$ cat src/rtl/home_sensor_conditioner.sv
// home_sensor_conditioner: motion sync/debounce/hold-off and daylight hysteresis with sample confirmation
module home_sensor_conditioner #(
  parameter int          SYNC_STAGES     = 2,
  parameter int          DEBOUNCE_CYCLES = 16,
  parameter int          HOLD_CYCLES     = 1000,
  parameter logic [7:0]  DAY_ON_THRESH   = 8'd160,
  parameter logic [7:0]  DAY_OFF_THRESH  = 8'd96,
  parameter int          DAY_CONFIRM     = 4
) (
  input  logic       clk,
  input  logic       reset_n,
  input  logic       motion_raw,
  input  logic [7:0] light_level,
  input  logic       sample_valid,
  output logic       motion,
  output logic       motion_pulse,
  output logic       daylight
);
  localparam int DW = $clog2(DEBOUNCE_CYCLES + 1);
  localparam int HW = (HOLD_CYCLES > 1) ? $clog2(HOLD_CYCLES) : 1;
  localparam int CW = $clog2(DAY_CONFIRM + 1);
  localparam logic [DW-1:0] DB_LAST   = DW'(DEBOUNCE_CYCLES - 1);
  localparam logic [HW-1:0] HOLD_LOAD = HW'(HOLD_CYCLES - 1);
  localparam logic [CW-1:0] CONF_LAST = CW'(DAY_CONFIRM - 1);
  localparam logic [1:0] IDLE   = 2'd0;
  localparam logic [1:0] ACTIVE = 2'd1;
  localparam logic [1:0] HOLD   = 2'd2;

  logic [SYNC_STAGES-1:0] sync_q, sync_d;
  logic [DW-1:0]          db_cnt_q, db_cnt_d;
  logic                   filt_q, filt_d;
  logic [1:0]             state_q, state_d;
  logic [HW-1:0]          hold_q, hold_d;
  logic                   motion_q, motion_d;
  logic                   pulse_q, pulse_d;
  logic [CW-1:0]          conf_q, conf_d;
  logic                   day_q, day_d;
  logic                   m_sync, qual, hit;

  assign m_sync = sync_q[SYNC_STAGES-1];

  always_comb begin
    sync_d   = {sync_q[SYNC_STAGES-2:0], motion_raw};
    db_cnt_d = (m_sync == filt_q || db_cnt_q == DB_LAST) ? '0 : db_cnt_q + 1'b1;
    filt_d   = (m_sync != filt_q && db_cnt_q == DB_LAST) ? m_sync : filt_q;
  end

  // A rise of filt while holding retriggers straight back to ACTIVE without a pulse
  always_comb begin
    state_d = state_q;
    hold_d  = hold_q;
    pulse_d = 1'b0;
    case (state_q)
      IDLE: if (filt_q) begin
        state_d = ACTIVE;
        pulse_d = 1'b1;
      end
      ACTIVE: if (!filt_q) begin
        state_d = HOLD;
        hold_d  = HOLD_LOAD;
      end
      HOLD: if (filt_q) state_d = ACTIVE;
        else if (hold_q == '0) state_d = IDLE;
        else hold_d = hold_q - 1'b1;
      default: state_d = IDLE;
    endcase
    motion_d = (state_d != IDLE);
  end

  always_comb begin
    qual   = day_q ? (light_level <= DAY_OFF_THRESH) : (light_level >= DAY_ON_THRESH);
    hit    = sample_valid && qual && conf_q == CONF_LAST;
    conf_d = !sample_valid ? conf_q : (!qual || hit) ? '0 : conf_q + 1'b1;
    day_d  = hit ? !day_q : day_q;
  end

  always_ff @(posedge clk or negedge reset_n) begin
    if (!reset_n) begin
      sync_q   <= '0;
      db_cnt_q <= '0;
      filt_q   <= 1'b0;
      state_q  <= IDLE;
      hold_q   <= '0;
      motion_q <= 1'b0;
      pulse_q  <= 1'b0;
      conf_q   <= '0;
      day_q    <= 1'b0;
    end else begin
      sync_q   <= sync_d;
      db_cnt_q <= db_cnt_d;
      filt_q   <= filt_d;
      state_q  <= state_d;
      hold_q   <= hold_d;
      motion_q <= motion_d;
      pulse_q  <= pulse_d;
      conf_q   <= conf_d;
      day_q    <= day_d;
    end
  end

  assign motion       = motion_q;
  assign motion_pulse = pulse_q;
  assign daylight     = day_q;
endmodule
$ cat config.mk
export PLATFORM = asap7
export DESIGN_NAME = home_sensor_conditioner
export DESIGN_NICKNAME = d
export VERILOG_FILES = /design/src/rtl/home_sensor_conditioner.sv
export SDC_FILE = /design/constraint.sdc
export NUM_CORES = 1
export LEC_CHECK = 0
export ABC_AREA = 0
export BUFFER_PORTS_ARGS = -buffer_cell BUFx2_ASAP7_75t_R
export CAP_MARGIN = 20
export CORE_ASPECT_RATIO = 1.5
export CORE_MARGIN = 2
export CORE_UTILIZATION = 53
export CORNER = TC
export DETAILED_ROUTE_END_ITERATION = 16
export GPL_ROUTABILITY_DRIVEN = 0
export PLACE_DENSITY_LB_ADDON = 0.12
export RECOVER_POWER = 100
export SLEW_MARGIN = 20
export SYNTH_ARGS = -nofsm -noshare
export SYNTH_HDL_FRONTEND = slang
export SYNTH_SLANG_ARGS = --single-unit
$ cat constraint.sdc
# times in ps, capacitances in fF
create_clock -name clk -period 410 [get_ports clk]
set_input_delay 82 -clock clk [delete_from_list [all_inputs] [get_ports clk]]
set_output_delay 82 -clock clk [all_outputs]
set_load 10 [all_outputs]
==> results of run 1 <==
## synth_stat cells, drive strengths merged, types with 2 or more instances
library cell	instances	share of area [%]
OR4	6	3.0
OA211	5	2.9
DFFASRHQN	26	49
INV	17	4.0
NAND3	3	3.0
AND3	11	4.9
XOR2	3	2.4
OA21	6	3.0
AO21	3	1.3
AND2	8	3.5
NOR2	3	1.3
BUF	2	0.94
AOI21	3	1.7
AND5	4	3.2
AOI211	3	2.6
AND4	4	2.0
OAI21	2	1.2
NAND2	9	4.2
## layer usage
metal | GRT usage (%) | vias up | routed length (µm)
M7 | 0 | - | 0
M6 | 0 | 0 | 0
M5 | 1.65 | 0 | 12
M4 | 1.88 | 9 | 37
M3 | 8.89 | 74 | 186
M2 | 8.40 | 732 | 116
M1 | - | 505 | -
## flip-flops by register name, indices dropped and copies added (netlist names)
name and cells:
sync_q 2, hold_q 10, daylight 1, motion 1
filt_q 1, conf_q 3, motion_pulse 1, state_q 2
db_cnt_q 5
## layout make-up
type | count | area (µm²)
fillers | 205 | 12.4
flip-flops and latches | 26 | 9.86
multi-input cells | 81 | 9.05
well taps | 54 | 1.57
tie cells | 26 | 1.14
repair buffers | 14 | 1.02
inverters | 17 | 0.802
clock buffers | 4 | 0.394
## metrics by stage
stage,hold WS (ps),power [mW],cell area (µm²)
6_report,24.2,0.120,23.8
5_1_grt,20.6,0.126,23.8
4_1_cts,23.2,0.121,24.1
3_5_place_dp,48.8,0.0853,23.7
3_3_place_gp,47.4,0.0846,23.7
2_1_floorplan,46.6,0.0788,21.3
## cells by family after synthesis
family / count (synthesis) / synth area share [%]
buffers and inverters: 19 / 4.91
XOR/XNOR: 4 / 3.18
flip-flops: 26 / 48.8
AND/OR/NAND/NOR: 51 / 27.0
other: 1 / 0.217
AO/OA/AOI/OAI: 26 / 15.9
## power breakdown
part | switching, mW | internal, mW | leakage, nW
Clock | 0.0212 | 0.0158 | 0.443
Sequential | 0.00515 | 0.0518 | 3.86
Combinational | 0.0149 | 0.0115 | 12.1
Total | 0.0413 | 0.0791 | 16.4
## critical path, stage by stage, from the launching register on
cell         delay (ps)
DFFASRHQNx1          80
INVx1                15
BUFx2                39
## how the worst max path moves through the flow
| stage | startpoint | end | slack, ps | cells after the start |
|---|---|---|---|---|
| 2_1_floorplan | hold_q[1] | hold_q[4] | 178 | 4 |
| 3_3_place_gp | light_level[4] | daylight | 164 | 5 |
| 3_5_place_dp | light_level[4] | daylight | 161 | 5 |
| 4_1_cts | daylight | daylight | 141 | 2 |
| 5_1_grt | daylight | daylight | 132 | 2 |
| 6_report | daylight | daylight | 143 | 2 |
==> flow_summary.yaml, run 1 <==
setup_path:
  worst-path-max-fanout: 4
  startpoint_type: "flip-flop"
  cp-end-kind: "primary output"
  timing.rr.end: "hold_q[8]"
  rrSetupSlack_ps: 147
  path_class: "flip-flop to primary output"
  worstReg2RegStart: "hold_q[1]"
  worstRegToRegCells: 5
  crit_required_ps: 328
  worst-endpoint-arrival_ps: 185
worst_hold_path:
  hold_path_depth: 1
  holdPathEnd: "sync_q[0]"
  hold_start: "motion_raw"
  hold_path.class: "input port to flip-flop"
grt:
  grt_overflow_total: 0
  grtUsageTotal_pct: 4.28
  grt_max_degree: 27
  grt_first_pass_wirelength_um: 581
  grt_pass1_vias: 1324
timing:
  finalCritPeriodShare_pct: 65.1
  finalMaxSlewViolations: 0
  period_needed_ps: 267
  hold_viol_final: 0
  final.setup.tns_ps: 0
  setup_viol: 0
  slew_headroom_pct: 64.8
  rsz0062_at_grt: "no"
  fin_skew_ps: 4.61
  timing.fmax_mhz: 3740
  fin_ws_ps: 143
  tightest_slew_ps: 113
placement:
  post-place-ws_ps: 161
  io_buffers: 14
  dpl.hpwl_um: 278
  dp_cells: 218
logic_synthesis:
  yosys.cell_types.count: 33
  synthCells: 127
  synth_seq_cells: 26
  syn_avg_cell_area_um2: 0.159
  ys.flop_type: "DFFASRHQNx1"
  synth.yosys.seq_area_share_pct: 48.8
  ys_warn_count: 1
  synthesis.area_um2: 20.2
  synthArstFlopShare_pct: 100
layout:
  layout-drive-gt1-share_pct: 27.4
  syn_to_final_growth_pct: 18.1
  fin_nets: 181
  fin_cells: 222
  fin_util_pct: 65.8
  antenna_cells: 0
  final_cell_mix: "26 x DFFASRHQNx1, 26 x TIEHIx1, 17 x BUFx2, 16 x INVx1"
clock_network:
  clk_latency_ps: 49
  cts_tree: "done"
  cts_buffer_depth: 2
  postCtsSetupBuffers: 0
  cts_resized: 0
  clk_pin_slew_worst_paths_ps: 42
  root_buffer: "BUFx2"
  cts.sinks: 26
  hold_buffers: 0
  htreeDepth: 1
  cts_buffers: 3
detailed_routing:
  dr.pass1.iters: 2
  wl_um: 352
  dr.first_iter.drc_count: 31
  route.vias.total: 1320
  antenna_left: 0
  post_drt_wl_per_cell_um: 1.59
  viasPerCell: 5.95
  drc: 0
die:
  dieArea_um2: 104
  die_x_um: 9.04
  initial_core_util_pct: 55.7
  io_pins: 15
  core_area_um2: 36.2
  rows: 27
  die_y_um: 11.6
pwr:
  p_per_area_nw_per_um2: 5050
  irDropWorstVdd_v: 0.00243
  p_leak_nw: 16.4
job:
  maxCapViolations: 0
run_status:
  status: "finished, final reports clean"
Power figures use the tool's default switching activity.
==> run 2, diff against run 1 <==
clock period = 280 ps   (was 410 ps; I/O delays follow)
==> flow_summary.yaml, run 2 (same netlist as run 1, synthesis figures left out) <==
run_status:
  status: "finished, final reports clean"
die:
  rows: 27
  io_pins: 15
  core_area_um2: 36.2
  initial_core_util_pct: 55.7
  dieArea_um2: 104
  die_x_um: 9.04
  die_y_um: 11.6
grt:
  grt_pass1_vias: 1275
  grt_max_degree: 27
  grt_first_pass_wirelength_um: 574
  grt_overflow_total: 0
  grtUsageTotal_pct: 4.15
layout:
  antenna_cells: 0
  fillers: 194
  fin_nets: 183
  final_area_um2: 24.0
  final_cell_mix: "26 x DFFASRHQNx1, 26 x TIEHIx1, 19 x BUFx2, 16 x INVx1"
  largest-register: "hold_q"
  syn_to_final_growth_pct: 19.1
  fin_util_pct: 66.3
  layout-drive-gt1-share_pct: 28.2
  multi_input_area_um2: 9.10
  largest_reg_flops: 10
  largest_registers: "hold_q: 10 flops, db_cnt_q: 5 flops, conf_q: 3 flops"
  seqCellArea_um2: 9.86
clock_network:
  cts_tree: "done"
  cts_buffer_depth: 2
  htreeDepth: 1
  clk_latency_ps: 50
  cts_buffers: 3
  cts_resized: 0
  clk_pin_slew_worst_paths_ps: 40
  cts.sinks: 26
  root_buffer: "BUFx2"
  postCtsSetupBuffers: 0
detailed_routing:
  antenna_left: 0
  wl_um: 344
  drc: 0
  route.vias.total: 1325
  dr_wl_m3_um: 180
  m2Wirelength_um: 122
  dr.pass1.iters: 2
  viasPerCell: 5.92
  post_drt_wl_per_cell_um: 1.54
  dr.first_iter.drc_count: 58
  wl_m4_um: 27
timing:
  slew_headroom_pct: 65.2
  final.setup.tns_ps: 0
  setup_viol: 0
  rsz0062_at_grt: "no"
  tightest_slew_ps: 111
  hold_viol_final: 0
  finalMaxSlewViolations: 0
  period_needed_ps: 257
  timing.fmax_mhz: 3900
  fin_skew_ps: 5.08
  fin_hold_ws_ps: 13.5
  finalCritPeriodShare_pct: 91.6
pwr:
  p_per_area_nw_per_um2: 7340
  p_total_mw: 0.176
  p_leak_nw: 16.6
  irDropWorstVdd_v: 0.00268
setup_path:
  crit_start: "hold_q[1]"
  worstReg2RegStart: "hold_q[1]"
  crit_required_ps: 328
  worst-endpoint-arrival_ps: 305
  rrSetupSlack_ps: 23
  path_class: "flip-flop to flip-flop"
  cp-end-kind: "flip-flop"
  startpoint_type: "flip-flop"
  timing.rr.end: "hold_q[8]"
  worst-path-max-fanout: 6
  worstRegToRegCells: 5
worst_hold_path:
  hold_path.class: "input port to async pin"
placement:
  postPlaceCellArea_um2: 23.8
  dpl.hpwl_um: 277
  io_buffers: 14
job:
  maxCapViolations: 0
run 2: report_power, final:
| part | internal [mW] | switching [mW] | total (mW) | leakage, nW |
|---|---|---|---|---|
| combinational | 0.0169 | 0.0217 | 0.0386 | 12.3 |
| sequential | 0.0758 | 0.00778 | 0.0836 | 3.86 |
| clock | 0.0231 | 0.0312 | 0.0543 | 0.443 |
| total | 0.116 | 0.0607 | 0.176 | 16.6 |
run 2: routing by layer:
metal | track usage [%] | share of wire [%] | up-vias
M7 | 0 | 0 | -
M6 | 0 | 0 | 0
M5 | 1.54 | 3.8 | 0
M4 | 1.88 | 7.8 | 11
M3 | 8.66 | 52 | 49
M2 | 8.08 | 35 | 755
M1 | - | - | 510
run 2: what timing repair did:
item                                   in CTS  in global routing
endpoints found under the hold margin       1                  0
setup endpoints to repair                   0                  0
hold buffers                                1                  0
run 2: worst max-delay path by stage:
stage,slack (ps),end
final,23,hold_q[8]
after global routing,18,hold_q[8]
after CTS,37,daylight
after detailed placement,40,hold_q[4]
after global placement,44,hold_q[4]
after floorplan,48,hold_q[4]
run 2: stage by stage:
stage,instances,worst slack (ps)
after CTS,224,36.8
after global placement,219,44.3
after global routing,224,17.7
after floorplan,152,48.4
after detailed placement,219,40.0
final,224,23.4
run 2: cell type report:
type,instances,share of cell area [%]
clock buffer,4,1.64
sequential,26,41.0
tie,26,4.73
inverter,17,3.34
tap,54,6.55
multi-input combinational,81,37.9
timing repair buffer,16,4.85
run 2: worst max-delay path: stages, from the launching register on:
cell,delay [ps]
DFFASRHQNx1,88
AND5x2,54
NAND3x1,22
NAND2x1,42
INVx5,15
OA211x2,33
==> run 3, diff against run 2 <==
BUFFER_PORTS_ARGS = unset   (was -buffer_cell BUFx2_ASAP7_75t_R)
DONT_BUFFER_PORTS = 1   (was unset)
REMOVE_ABC_BUFFERS = 1   (was unset)
==> flow_summary.yaml, run 3 (same netlist as run 1, synthesis figures left out) <==
run_status:
  status: "finished, final reports clean"
job:
  maxCapViolations: 0
pwr:
  seqPwrFrac_pct: 50.9
  p_leak_nw: 15.6
  irDropWorstVdd_v: 0.00307
  p_int_mw: 0.103
  power_frac_clock_pct: 27.9
  combPwrFrac_pct: 21.2
  p_per_area_nw_per_um2: 7130
  switching_power_mw: 0.0617
  netSwitchingFraction_pct: 37.5
detailed_routing:
  post_drt_wl_per_cell_um: 1.53
  drc: 0
  route.vias.total: 1267
  viasPerCell: 5.95
  dr.pass1.iters: 2
  antenna_left: 0
  wl_um: 325
  dr.first_iter.drc_count: 24
worst_hold_path:
  hold_path.class: "input port to flip-flop"
  hold_start: "sample_valid"
  holdPathEnd: "conf_q[0]"
  hold_path_depth: 2
setup_path:
  startpoint_type: "flip-flop"
  crit_required_ps: 333
  worst-path-max-fanout: 6
  worstReg2RegStart: "hold_q[1]"
  worstRegToRegCells: 5
  crit_buf_inv: 1
  path_class: "flip-flop to flip-flop"
  timing.rr.end: "hold_q[8]"
  cp-end-kind: "flip-flop"
  cpMaxStageDelayCell: "DFFASRHQNx1"
  rrSetupSlack_ps: 20
  worst-endpoint-arrival_ps: 313
  cp_top_family: "simple AND/OR/NAND/NOR gates"
  critPathMaxStageDelay_ps: 84
  cp_cell_sequence: "AND5x1, NAND3x2, NAND2x1, INVx5, OA211x2"
layout:
  layout-drive-gt1-share_pct: 23.3
  fin_util_pct: 63.7
  largest_reg_flops: 10
  antenna_cells: 0
  fillers: 195
  fin_nets: 172
  syn_to_final_growth_pct: 14.4
  largest_registers: "hold_q: 10 flops, db_cnt_q: 5 flops, conf_q: 3 flops"
  final_cell_mix: "26 x DFFASRHQNx1, 26 x TIEHIx1, 16 x INVx1, 9 x AND3x1, 9 x NAND2x1"
  largest-register: "hold_q"
clock_network:
  cts_resized: 0
  htreeDepth: 1
  clk_pin_slew_worst_paths_ps: 44
  cts.sinks: 26
  cts_tree: "done"
  cts_buffers: 3
  cts_buffer_depth: 2
  clk_latency_ps: 51
  root_buffer: "BUFx2"
  postCtsSetupBuffers: 0
timing:
  hold_viol_final: 0
  rsz0062_at_grt: "no"
  slew_headroom_pct: 65.4
  fin_skew_ps: 4.81
  period_needed_ps: 260
  setup_viol: 0
  finalCritPeriodShare_pct: 92.7
  tightest_slew_ps: 111
  finalMaxSlewViolations: 0
  fin_ws_ps: 20.4
  final.setup.tns_ps: 0
  fin_hold_ws_ps: 6.48
  timing.fmax_mhz: 3850
grt:
  grt_max_degree: 27
  grt_overflow_total: 0
  grtUsageTotal_pct: 4.01
  grt_first_pass_wirelength_um: 558
  grt_pass1_vias: 1214
die:
  die_x_um: 9.04
  io_pins: 15
  core_area_um2: 36.2
  die_y_um: 11.6
  dieArea_um2: 104
  initial_core_util_pct: 55.7
  rows: 27
placement:
  post-place-ws_ps: 40.1
  dpl.hpwl_um: 257
  io_buffers: 0
==> run 3: cell type report <==
| cell class | count | area (µm²) | area share, % |
|---|---|---|---|
| tap | 54 | 1.57 | 6.82 |
| sequential | 26 | 9.86 | 42.7 |
| timing repair buffer | 5 | 0.365 | 1.58 |
| clock inverter | 1 | 0.0729 | 0.316 |
| inverter | 17 | 0.802 | 3.47 |
| tie | 26 | 1.14 | 4.93 |
| clock buffer | 3 | 0.219 | 0.948 |
| multi-input combinational | 81 | 9.05 | 39.2 |
==> run 3: power by group through the flow <==
| stage | clock, mW | sequential [mW] | combinational (mW) |
|---|---|---|---|
| 6_report | 0.0460 | 0.0837 | 0.0349 |
| 5_1_grt | 0.0510 | 0.0844 | 0.0367 |
| 4_1_cts | 0.0471 | 0.0836 | 0.0351 |
| 3_5_place_dp | 0 | 0.0864 | 0.0320 |
| 3_3_place_gp | 0 | 0.0861 | 0.0315 |
| 2_1_floorplan | 0 | 0.0851 | 0.0302 |
==> run 3: worst max path at each step <==
stage / from / endpoint / cells after the start
floorplan: hold_q[1] / hold_q[4] / 4
global placement: hold_q[1] / hold_q[4] / 4
detailed placement: hold_q[2] / hold_q[4] / 4
CTS: daylight / daylight / 1
global route: hold_q[1] / hold_q[4] / 5
finish: hold_q[1] / hold_q[8] / 5
==> run 3: timing repair <==
action                                  CTS  global route
hold buffers                              4             0
endpoints found under the hold margin    28             0
endpoints found under the setup margin    0             0
==> run 3: routing by layer <==
layer,global-route usage (%),wire length (µm),vias to the layer above
M2,8.08,112,715
M4,2.16,34,7
M5,0.998,5,0
M1,-,-,487
M6,0,0,0
M3,8.26,172,58
M7,0,0,-
==> run 3: metrics by stage <==
stage                     instances  total power [mW]  area (µm²)
final                           213             0.165        23.1
after floorplan                 150             0.115        21.1
after CTS                       213             0.166        23.3
after detailed placement        205             0.118        22.7
after global placement          205             0.118        22.7
after global routing            213             0.172        23.1
